<file path="config.mk">
export PLATFORM = ihp-sg13g2
export DESIGN_NAME = trigger_qualifier_flat
export DESIGN_NICKNAME = d
export VERILOG_FILES = /design/src/rtl/trigger_qualifier_if.sv /design/src/rtl/trigger_qualifier.sv /design/src/flat_wrapper.sv
export SDC_FILE = /design/constraint.sdc
export NUM_CORES = 1
export LEC_CHECK = 0
export BUFFER_PORTS_ARGS = -buffer_cell sg13g2_buf_2
export CORE_UTILIZATION = 46
export CTS_CLUSTER_DIAMETER = 40
export DETAILED_ROUTE_END_ITERATION = 8
export GPL_TIMING_DRIVEN = 0
export MAX_ROUTING_LAYER = Metal4
export PLACE_DENSITY = 0.67
export SYNTH_ARGS = -nofsm -noshare
export SYNTH_HDL_FRONTEND = slang
export SYNTH_SLANG_ARGS = --single-unit
</file>
<file path="constraint.sdc">
create_clock -name clk -period 1.95 [get_ports clk]
set_input_delay 0.39 -clock clk [delete_from_list [all_inputs] [get_ports clk]]
set_output_delay 0.39 -clock clk [all_outputs]
set_load 0.005 [all_outputs]
</file>
<file path="src/rtl/trigger_qualifier_if.sv">
// Handshake/bus bundle between the trigger qualifier and its environment.
// Define TRIGGER_QUALIFIER_TIMESTAMP_EN to add the trig_timestamp signal.
interface trigger_qualifier_if #(
  parameter int HOLDOFF_W = 16,
  parameter int COUNT_W   = 16
);
  logic                 trig_in;
  logic                 arm;
  logic                 ready_flag;
  logic [HOLDOFF_W-1:0] holdoff_cycles;
  logic                 clear_counters;
  logic                 run_sequencer;
  logic                 busy;
  logic                 ack_error;
  logic [COUNT_W-1:0]   accepted_count;
  logic [COUNT_W-1:0]   rejected_count;
`ifdef TRIGGER_QUALIFIER_TIMESTAMP_EN
  logic [31:0]          trig_timestamp;
`endif

  modport master (
    output trig_in, arm, ready_flag, holdoff_cycles, clear_counters,
    input  run_sequencer, busy, ack_error, accepted_count, rejected_count
`ifdef TRIGGER_QUALIFIER_TIMESTAMP_EN
    , input trig_timestamp
`endif
  );

  modport slave (
    input  trig_in, arm, ready_flag, holdoff_cycles, clear_counters,
    output run_sequencer, busy, ack_error, accepted_count, rejected_count
`ifdef TRIGGER_QUALIFIER_TIMESTAMP_EN
    , output trig_timestamp
`endif
  );
endinterface

</file>
<file path="src/rtl/trigger_qualifier.sv">
// Synchronises, width-filters and qualifies the DIO34 trigger into a one-cycle sequencer
// start pulse with hold-off and accept/reject counters. TRIGGER_QUALIFIER_TIMESTAMP_EN adds timestamps.
module trigger_qualifier #(
  parameter int SYNC_STAGES = 2,
  parameter int MIN_WIDTH   = 2,
  parameter int HOLDOFF_W   = 16,
  parameter int COUNT_W     = 16,
  parameter int ACK_TIMEOUT = 4
) (
  input logic clk,
  input logic res_n,
  trigger_qualifier_if.slave bus
);
  typedef enum logic [2:0] {IDLE, ARMED, FIRE, WAIT_ACK, WAIT_DONE, HOLDOFF} state_e;

  state_e               state_q, state_d;
  logic [SYNC_STAGES-1:0] sync_q;
  logic                 synced, evt;
  logic [3:0]           wcnt_q, wcnt_d;
  logic [3:0]           ack_cnt_q, ack_cnt_d;
  logic [HOLDOFF_W-1:0] hcnt_q, hcnt_d;
  logic                 run_q, busy_q, ack_err_q, ack_err_d, ack_set;
  logic                 acc_inc, rej_inc;
  logic [COUNT_W-1:0]   acc_q, acc_d, rej_q, rej_d;

  assign synced = sync_q[SYNC_STAGES-1];
  // Width counter parks at MIN_WIDTH so a long pulse yields exactly one event.
  assign evt    = synced && (wcnt_q == 4'(MIN_WIDTH-1));

  always_comb begin
    wcnt_d = wcnt_q;
    if (!synced)                     wcnt_d = '0;
    else if (wcnt_q != 4'(MIN_WIDTH)) wcnt_d = wcnt_q + 4'd1;
  end

  always_comb begin
    state_d   = state_q;
    ack_cnt_d = ack_cnt_q;
    hcnt_d    = hcnt_q;
    ack_set   = 1'b0;
    acc_inc   = 1'b0;
    case (state_q)
      IDLE:      if (bus.arm) state_d = ARMED;
      ARMED: begin
        if (!bus.arm)                      state_d = IDLE;
        else if (evt && bus.ready_flag)    state_d = FIRE;
      end
      FIRE: begin
        acc_inc   = 1'b1;
        ack_cnt_d = '0;
        state_d   = WAIT_ACK;
      end
      WAIT_ACK: begin
        if (!bus.ready_flag) state_d = WAIT_DONE;
        else if (ack_cnt_q == 4'(ACK_TIMEOUT-1)) begin
          ack_set = 1'b1;
          hcnt_d  = bus.holdoff_cycles;
          state_d = HOLDOFF;
        end else ack_cnt_d = ack_cnt_q + 4'd1;
      end
      WAIT_DONE: begin
        if (bus.ready_flag) begin
          hcnt_d  = bus.holdoff_cycles;
          state_d = HOLDOFF;
        end
      end
      HOLDOFF: begin
        if (!bus.arm)          state_d = IDLE;
        else if (hcnt_q == '0) state_d = ARMED;
        else                   hcnt_d  = hcnt_q - 1'b1;
      end
      default: state_d = IDLE;
    endcase
  end

  // Any qualified edge not turned into a fire is a reject, but only while armed.
  assign rej_inc = evt && bus.arm && !(state_q == ARMED && bus.ready_flag);

  always_comb begin
    acc_d     = acc_q;
    rej_d     = rej_q;
    ack_err_d = ack_err_q | ack_set;
    if (bus.clear_counters) begin
      acc_d     = '0;
      rej_d     = '0;
      ack_err_d = 1'b0;
    end else begin
      if (acc_inc && acc_q != '1) acc_d = acc_q + 1'b1;
      if (rej_inc && rej_q != '1) rej_d = rej_q + 1'b1;
    end
  end

  always_ff @(posedge clk or negedge res_n) begin
    if (!res_n) begin
      state_q   <= IDLE;
      sync_q    <= '0;
      wcnt_q    <= '0;
      ack_cnt_q <= '0;
      hcnt_q    <= '0;
      run_q     <= 1'b0;
      busy_q    <= 1'b0;
      ack_err_q <= 1'b0;
      acc_q     <= '0;
      rej_q     <= '0;
    end else begin
      state_q   <= state_d;
      sync_q    <= {sync_q[SYNC_STAGES-2:0], bus.trig_in};
      wcnt_q    <= wcnt_d;
      ack_cnt_q <= ack_cnt_d;
      hcnt_q    <= hcnt_d;
      // Outputs registered from next state so reset can force them all low.
      run_q     <= (state_d == FIRE);
      busy_q    <= (state_d != ARMED);
      ack_err_q <= ack_err_d;
      acc_q     <= acc_d;
      rej_q     <= rej_d;
    end
  end

  assign bus.run_sequencer  = run_q;
  assign bus.busy           = busy_q;
  assign bus.ack_error      = ack_err_q;
  assign bus.accepted_count = acc_q;
  assign bus.rejected_count = rej_q;

`ifdef TRIGGER_QUALIFIER_TIMESTAMP_EN
  logic [31:0] ts_cnt_q, ts_q;
  always_ff @(posedge clk or negedge res_n) begin
    if (!res_n) begin
      ts_cnt_q <= '0;
      ts_q     <= '0;
    end else begin
      ts_cnt_q <= ts_cnt_q + 32'd1;
      if (state_q == FIRE) ts_q <= ts_cnt_q;
    end
  end
  assign bus.trig_timestamp = ts_q;
`endif
endmodule
</file>
<file path="src/flat_wrapper.sv">
// flat-port wrapper written by rule: the top's interface ports become plain ports
module trigger_qualifier_flat 
#(
  parameter int SYNC_STAGES = 2,
  parameter int MIN_WIDTH   = 2,
  parameter int HOLDOFF_W   = 16,
  parameter int COUNT_W     = 16,
  parameter int ACK_TIMEOUT = 4
)
  (clk, res_n, bus_trig_in, bus_arm, bus_ready_flag, bus_holdoff_cycles, bus_clear_counters, bus_run_sequencer, bus_busy, bus_ack_error, bus_accepted_count, bus_rejected_count);
  trigger_qualifier_if #(.HOLDOFF_W(HOLDOFF_W), .COUNT_W(COUNT_W)) bus_i ();
  input logic clk;
  input logic res_n;
  input wire logic [$bits(bus_i.trig_in)-1:0] bus_trig_in;
  input wire logic [$bits(bus_i.arm)-1:0] bus_arm;
  input wire logic [$bits(bus_i.ready_flag)-1:0] bus_ready_flag;
  input wire logic [$bits(bus_i.holdoff_cycles)-1:0] bus_holdoff_cycles;
  input wire logic [$bits(bus_i.clear_counters)-1:0] bus_clear_counters;
  output wire logic [$bits(bus_i.run_sequencer)-1:0] bus_run_sequencer;
  output wire logic [$bits(bus_i.busy)-1:0] bus_busy;
  output wire logic [$bits(bus_i.ack_error)-1:0] bus_ack_error;
  output wire logic [$bits(bus_i.accepted_count)-1:0] bus_accepted_count;
  output wire logic [$bits(bus_i.rejected_count)-1:0] bus_rejected_count;
  assign bus_i.trig_in = bus_trig_in;
  assign bus_i.arm = bus_arm;
  assign bus_i.ready_flag = bus_ready_flag;
  assign bus_i.holdoff_cycles = bus_holdoff_cycles;
  assign bus_i.clear_counters = bus_clear_counters;
  assign bus_run_sequencer = bus_i.run_sequencer;
  assign bus_busy = bus_i.busy;
  assign bus_ack_error = bus_i.ack_error;
  assign bus_accepted_count = bus_i.accepted_count;
  assign bus_rejected_count = bus_i.rejected_count;
  trigger_qualifier #(.SYNC_STAGES(SYNC_STAGES), .MIN_WIDTH(MIN_WIDTH), .HOLDOFF_W(HOLDOFF_W), .COUNT_W(COUNT_W), .ACK_TIMEOUT(ACK_TIMEOUT)) u_core (.clk(clk), .res_n(res_n), .bus(bus_i));
endmodule
</file>
==> impl_metrics.json, run 1 <==
{
  "r2r-end": "u_core.hcnt_q[1]",
  "slew_headroom_pct": 88.8,
  "rr_worst_depth": 9,
  "place_congestion": 0.650,
  "pre_cts_ws_ns": 0.0633,
  "path_delay_family": "simple AND/OR/NAND/NOR gates",
  "grt_start_max_net_pins": 17,
  "tap_cells": 0,
  "fp.dieH_um": 156,
  "synth.area.top_cells": "dfrbpq_1, o21ai_1, nor2_1",
  "first_iter_violations": 246,
  "skew_ns": 0.00630,
  "violations": "max-fanout violations",
  "grt_use_total_pct": 10.9,
  "drive_above_1_share_pct": 16.8,
  "fmax_ghz": 0.557,
  "antenna_cells": 0,
  "cts_root_buf": "buf_4",
  "grt_pass1_vias": 3465,
  "initial_utilization_pct": 47.9,
  "area_delta_synth_final_pct": 16.7,
  "cts_tree": "done",
  "tightest_slew_ns": 0.281,
  "wirelength_um": 13600,
  "cap_violations": 0,
  "wl_per_cell_um": 25.4,
  "min_from": "bus_trig_in",
  "dieWidth_um": 156,
  "fillers": 814,
  "syn_inst": 430,
  "yosysMostFrequentCell": "dfrbpq_1",
  "cts.sink_count": 64,
  "cts_buffers": 17,
  "path_clk_slew_ns": 0.03,
  "rsz0062_at_grt": "false",
  "crit_buf_inv": 4,
  "setup_viol": 0,
  "p_leak_nw": 423,
  "fanout_violations": 1,
  "nNetsFinal": 559,
  "avgSynthCellArea_um2": 15.7,
  "dp_hpwl_um": 10400,
  "r2r_slack_ns": 0.15,
  "synth-seq-cells": 64,
  "holdCritPathClass": "primary input to flop",
  "antenna_found_initial": 0,
  "dieArea_um2": 24400,
  "clk_latency_ns": 0.33,
  "p_int_w": 0.00296,
  "ys_warn_count": 1,
  "slew_viol_final": 0,
  "combPwrFrac_pct": 17.0,
  "power_switching_w": 0.000830,
  "clkPwrFrac_pct": 25.9,
  "rows": 31,
  "ys_types": 35,
  "hold_depth": 1,
  "yosysTopAreaCell": "dfrbpq_1",
  "regArea_um2": 3140,
  "fin_tns_setup_ns": 0,
  "multiInputGateArea_um2": 3140,
  "netlist.area_leader.share_pct": 46.4,
  "cts_max_level": 4,
  "worst_setup_path_end_kind": "flop",
  "crit_type": "flop to flop",
  "grt_pass1_wl_um": 22000,
  "core_um2": 14100,
  "clockBufferDepth": 2,
  "netlist_top_cells_count": "dfrbpq_1, nor2_1, o21ai_1",
  "required_ns": 2.13,
  "timing.final.ws_setup_ns": 0.155,
  "vias": 3445,
  "switching_share_pct": 21.9,
  "worst_ir_drop_vdd_uv": 8830,
  "portBuffers": 55,
  "critPathSlowestCell": "nor4_1",
  "p_seq_share_pct": 57.1,
  "powerDensity_nw_per_um2": 480,
  "ios": 57,
  "critPathMaxFanout": 8,
  "syn_nets": 452,
  "synth-main-ff-cell": "dfrbpq_1",
  "finalCriticalPeriod_ns": 1.80,
  "viasPerCell": 6.44,
  "synth_area_um2": 6760,
  "holdPathEnd": "u_core.sync_q[0]",
  "status": "finished with violations",
  "r2r_start": "u_core.hcnt_q[9]",
  "grt-ovfl-total": 0,
  "post-route-period-util_pct": 92.1,
  "crit_arrival_ns": 1.97,
  "path_cells": "nor4_1 > and4_1 > buf_8 > a21o_2 > buf_8 > buf_1 > nand2_2 > buf_1 > a221oi_1",
  "hold_violations": 0,
  "first_pass_iters": 4,
  "startpoint_type": "flop",
  "drc_errors": 0,
  "yosysSeqAreaShare_pct": 46.4,
  "ant_nets": 0,
  "cpPeakStageDelay_ns": 0.24
}
-- per-layer routing --
metal | share of wire (%) | routed length, um | GRT usage (%) | up-vias
Metal1 | - | - | - | 1780
Metal2 | 55 | 7510 | 20.8 | 1603
Metal3 | 43 | 5820 | 11.7 | 62
Metal4 | 2.0 | 266 | 0 | 0
Metal5 | 0 | 0 | - | -
-- power groups by stage --
stage / clock network [W] / logic (W) / registers [W]
after CTS: 0.00100 / 0.000626 / 0.00216
after global routing: 0.00105 / 0.000711 / 0.00218
after global placement: 0 / 0.000582 / 0.00217
final: 0.000981 / 0.000646 / 0.00216
after detailed placement: 0 / 0.000622 / 0.00218
after floorplan: 0 / 0.000460 / 0.00215
-- final cells by class --
class	instances	area share [%]
Buffer	33	4.53
Clock buffer	17	4.97
Inverter	23	1.59
Multi-Input combinational cell	310	39.8
Sequential cell	64	39.7
Timing Repair Buffer	88	9.36
-- worst max-delay path by stage --
stage / start / endpoint / depth (start not counted)
floorplan: bus_ready_flag / u_core.hcnt_q[1] / 8
global placement: bus_ready_flag / u_core.hcnt_q[1] / 8
detailed placement: u_core.hcnt_q[1] / u_core.hcnt_q[3] / 10
CTS: u_core.hcnt_q[1] / u_core.hcnt_q[1] / 10
global route: u_core.hcnt_q[9] / u_core.hcnt_q[3] / 9
finish: u_core.hcnt_q[9] / u_core.hcnt_q[1] / 9
-- per-stage QoR --
step                      utilization [%]  power (W)  hold WS [ns]  area, um^2  cells
after floorplan                         -    0.00261         0.184        6760    430
after global placement               51.4    0.00275         0.184        7260    485
after detailed placement             52.8    0.00280         0.184        7450    512
after CTS                            55.6    0.00379         0.142        7850    529
after global routing                 55.9    0.00394         0.125        7890    535
final                                55.9    0.00379         0.153        7890    535
-- kinds of logic after synthesis --
group / count (synthesis) / synth area share, %
buf+inv: 56 / 7.14
compound gates: 94 / 14.3
xor+xnor: 13 / 2.79
simple gates: 195 / 27.2
flops: 64 / 46.4
mux: 8 / 2.15
-- flip-flops by register name, summed over array words and instances (netlist names) --
signal,count
u_core.sync_q,2
u_core.bus.accepted_count,16
u_core.state_q,3
u_core.wcnt_q,4
u_core.hcnt_q,16
u_core.bus.busy,1
u_core.bus.rejected_count,16
u_core.ack_cnt_q,4
u_core.bus.run_sequencer,1
u_core.bus.ack_error,1
-- layout by cell type (no fill, tap or decap), drive strengths merged --
cell      n
nand4     9
and4     15
dfrbpq   64
inv      23
and2     17
a221oi    8
xnor2     9
o21ai    34
nor3     23
a21o     13
nand2    25
xor2      4
and3      7
or2       4
nand3    30
nor2     39
or3       1
buf     138
or4       3
nand2b    4
nor2b    10
mux2      8
a21oi    31
nand3b    2
nor4      6
a22oi     8
-- repair_timing --
item,4_1_cts,5_1_grt
resized for setup,0,0
setup endpoints to repair,0,5
setup buffers,0,6
hold buffers,0,0
(Power assumes the default switching activity.)
==> inputs of run 2 (changes only) <==
Settings changed: BUFFER_PORTS_ARGS -buffer_cell sg13g2_buf_2 to unset, DONT_BUFFER_PORTS set to 1, PLACE_DENSITY 0.67 to 0.63.
==> impl_metrics.json, run 2 (synthesized netlist as in run 1, its figures left out) <==
{
  "grt_pass1_wl_um": 20200,
  "timing.final.ws_setup_ns": 0.157,
  "clk_latency_ns": 0.33,
  "pre_cts_ws_ns": 0.0935,
  "holdCritPathClass": "primary input to flop",
  "wl_metal2_um": 6650,
  "fillers": 796,
  "multiInputGateArea_um2": 3140,
  "clockBufferDepth": 2,
  "dp_hpwl_um": 9180,
  "fmax_ghz": 0.558,
  "setup_viol": 0,
  "worst_setup_path_end_kind": "flop",
  "slew_viol_final": 0,
  "tightest_slew_ns": 0.284,
  "grt-ovfl-total": 0,
  "min_from": "bus_trig_in",
  "regArea_um2": 3140,
  "status": "finished with violations",
  "cts_root_buf": "buf_4",
  "nNetsFinal": 494,
  "drive_above_1_share_pct": 7.66,
  "viasPerCell": 6.71,
  "antenna_found_initial": 0,
  "route.metal4.wl_um": 271,
  "slew_headroom_pct": 88.7,
  "finalCriticalPeriod_ns": 1.79,
  "crit_arrival_ns": 1.97,
  "skew_ns": 0.00385,
  "fanout_violations": 1,
  "violations": "max-fanout violations",
  "drc_errors": 0,
  "portBuffers": 0,
  "ant_nets": 0,
  "hold_depth": 0,
  "grt_use_total_pct": 10.1,
  "vias": 3156,
  "cts_buffers": 17,
  "place_congestion": 0.622,
  "required_ns": 2.13,
  "ios": 57,
  "critPathSlowestCell": "nor4_2",
  "area_delta_synth_final_pct": 8.30,
  "cts_resized": 0,
  "holdPathEnd": "u_core.sync_q[0]",
  "cpPeakStageDelay_ns": 0.27,
  "rr_worst_depth": 10,
  "layout_commonest_cell": "dfrbpq_1",
  "grt_start_max_net_pins": 65,
  "fp.dieH_um": 156,
  "layout_common_cells": "dfrbpq_1, buf_1, nor2_1",
  "r2r_start": "u_core.hcnt_q[5]",
  "dieArea_um2": 24400,
  "worst_ir_drop_vdd_uv": 6970,
  "first_pass_iters": 4,
  "dr_wl_metal3_um": 5740,
  "tap_cells": 0,
  "r2r_slack_ns": 0.16,
  "startpoint_type": "flop",
  "core_um2": 14100,
  "cts_max_level": 4,
  "cts_tree": "done",
  "wl_per_cell_um": 26.9,
  "initial_utilization_pct": 47.9,
  "post-route-period-util_pct": 92.0,
  "grt_pass1_vias": 3168,
  "cts.sink_count": 64,
  "crit_type": "flop to flop",
  "cap_violations": 0,
  "antenna_cells": 0,
  "hold_violations": 0,
  "rows": 31,
  "path_clk_slew_ns": 0.03,
  "dieWidth_um": 156,
  "wirelength_um": 12700,
  "fin_tns_setup_ns": 0,
  "first_iter_violations": 172,
  "r2r-end": "u_core.hcnt_q[1]",
  "critPathMaxFanout": 8,
  "p_leak_nw": 462,
  "path_cells": "buf_4 > nor4_2 > and4_1 > buf_8 > a21o_2 > buf_8 > buf_1 > nand2_2 > buf_1 > a221oi_1",
  "powerDensity_nw_per_um2": 510
}
## run 2: cell count changes in the layout (fill, tap and decap cells not counted)
cell and delta:
buf_1 -11, buf_2 -54
## run 2: how the worst max path moves through the flow
| stage | from | to | cells after the start |
|---|---|---|---|
| 6_report | u_core.hcnt_q[5] | u_core.hcnt_q[1] | 10 |
| 5_1_grt | u_core.hcnt_q[4] | u_core.hcnt_q[1] | 10 |
| 4_1_cts | u_core.hcnt_q[1] | u_core.hcnt_q[3] | 10 |
| 3_5_place_dp | u_core.hcnt_q[1] | u_core.hcnt_q[3] | 10 |
| 3_3_place_gp | bus_ready_flag | u_core.hcnt_q[1] | 8 |
| 2_1_floorplan | bus_ready_flag | u_core.hcnt_q[1] | 8 |
## run 2: worst max-delay path, delay by kind of cell, from the launching register on
kind | cells | cell delay, ns
buf+inv | 5 | 0.60
simple gates | 3 | 0.59
compound gates | 2 | 0.28
flops | 1 | 0.17
## run 2: report_power, final
part	switching, W	total, W	internal [W]
Sequential	0.000112	0.00216	0.00205
Combinational	0.000321	0.000602	0.000281
Clock	0.000359	0.000975	0.000616
## run 2: stage by stage
stage	instances	area (um^2)	hold slack [ns]	power, W	util (%)
after floorplan	430	6760	0.184	0.00261	-
after detailed placement	446	6870	0.184	0.00275	48.7
after CTS	463	7270	0.0766	0.00373	51.5
after global placement	430	6760	0.185	0.00272	47.9
final	470	7320	0.0912	0.00374	51.8
after global routing	470	7320	0.0577	0.00390	51.8
## run 2: final cells by class
| type | count | area share [%] |
|---|---|---|
| inverters | 23 | 1.71 |
| clock buffers | 17 | 5.35 |
| flip-flops and latches | 64 | 42.8 |
| multi-input cells | 310 | 42.9 |
| plain buffers | 33 | 4.88 |
| repair buffers | 23 | 2.31 |
## run 2: repair_timing
item	in CTS	in global routing
hold buffers	0	0
setup buffers	0	7
setup endpoints to repair	0	6
## run 2: per-layer routing
layer | up-vias | GRT usage [%] | share of wire (%)
Metal1 | 1653 | - | -
Metal2 | 1451 | 17.8 | 53
Metal3 | 52 | 11.9 | 45
Metal4 | 0 | 0 | 2.1
Metal5 | - | - | 0
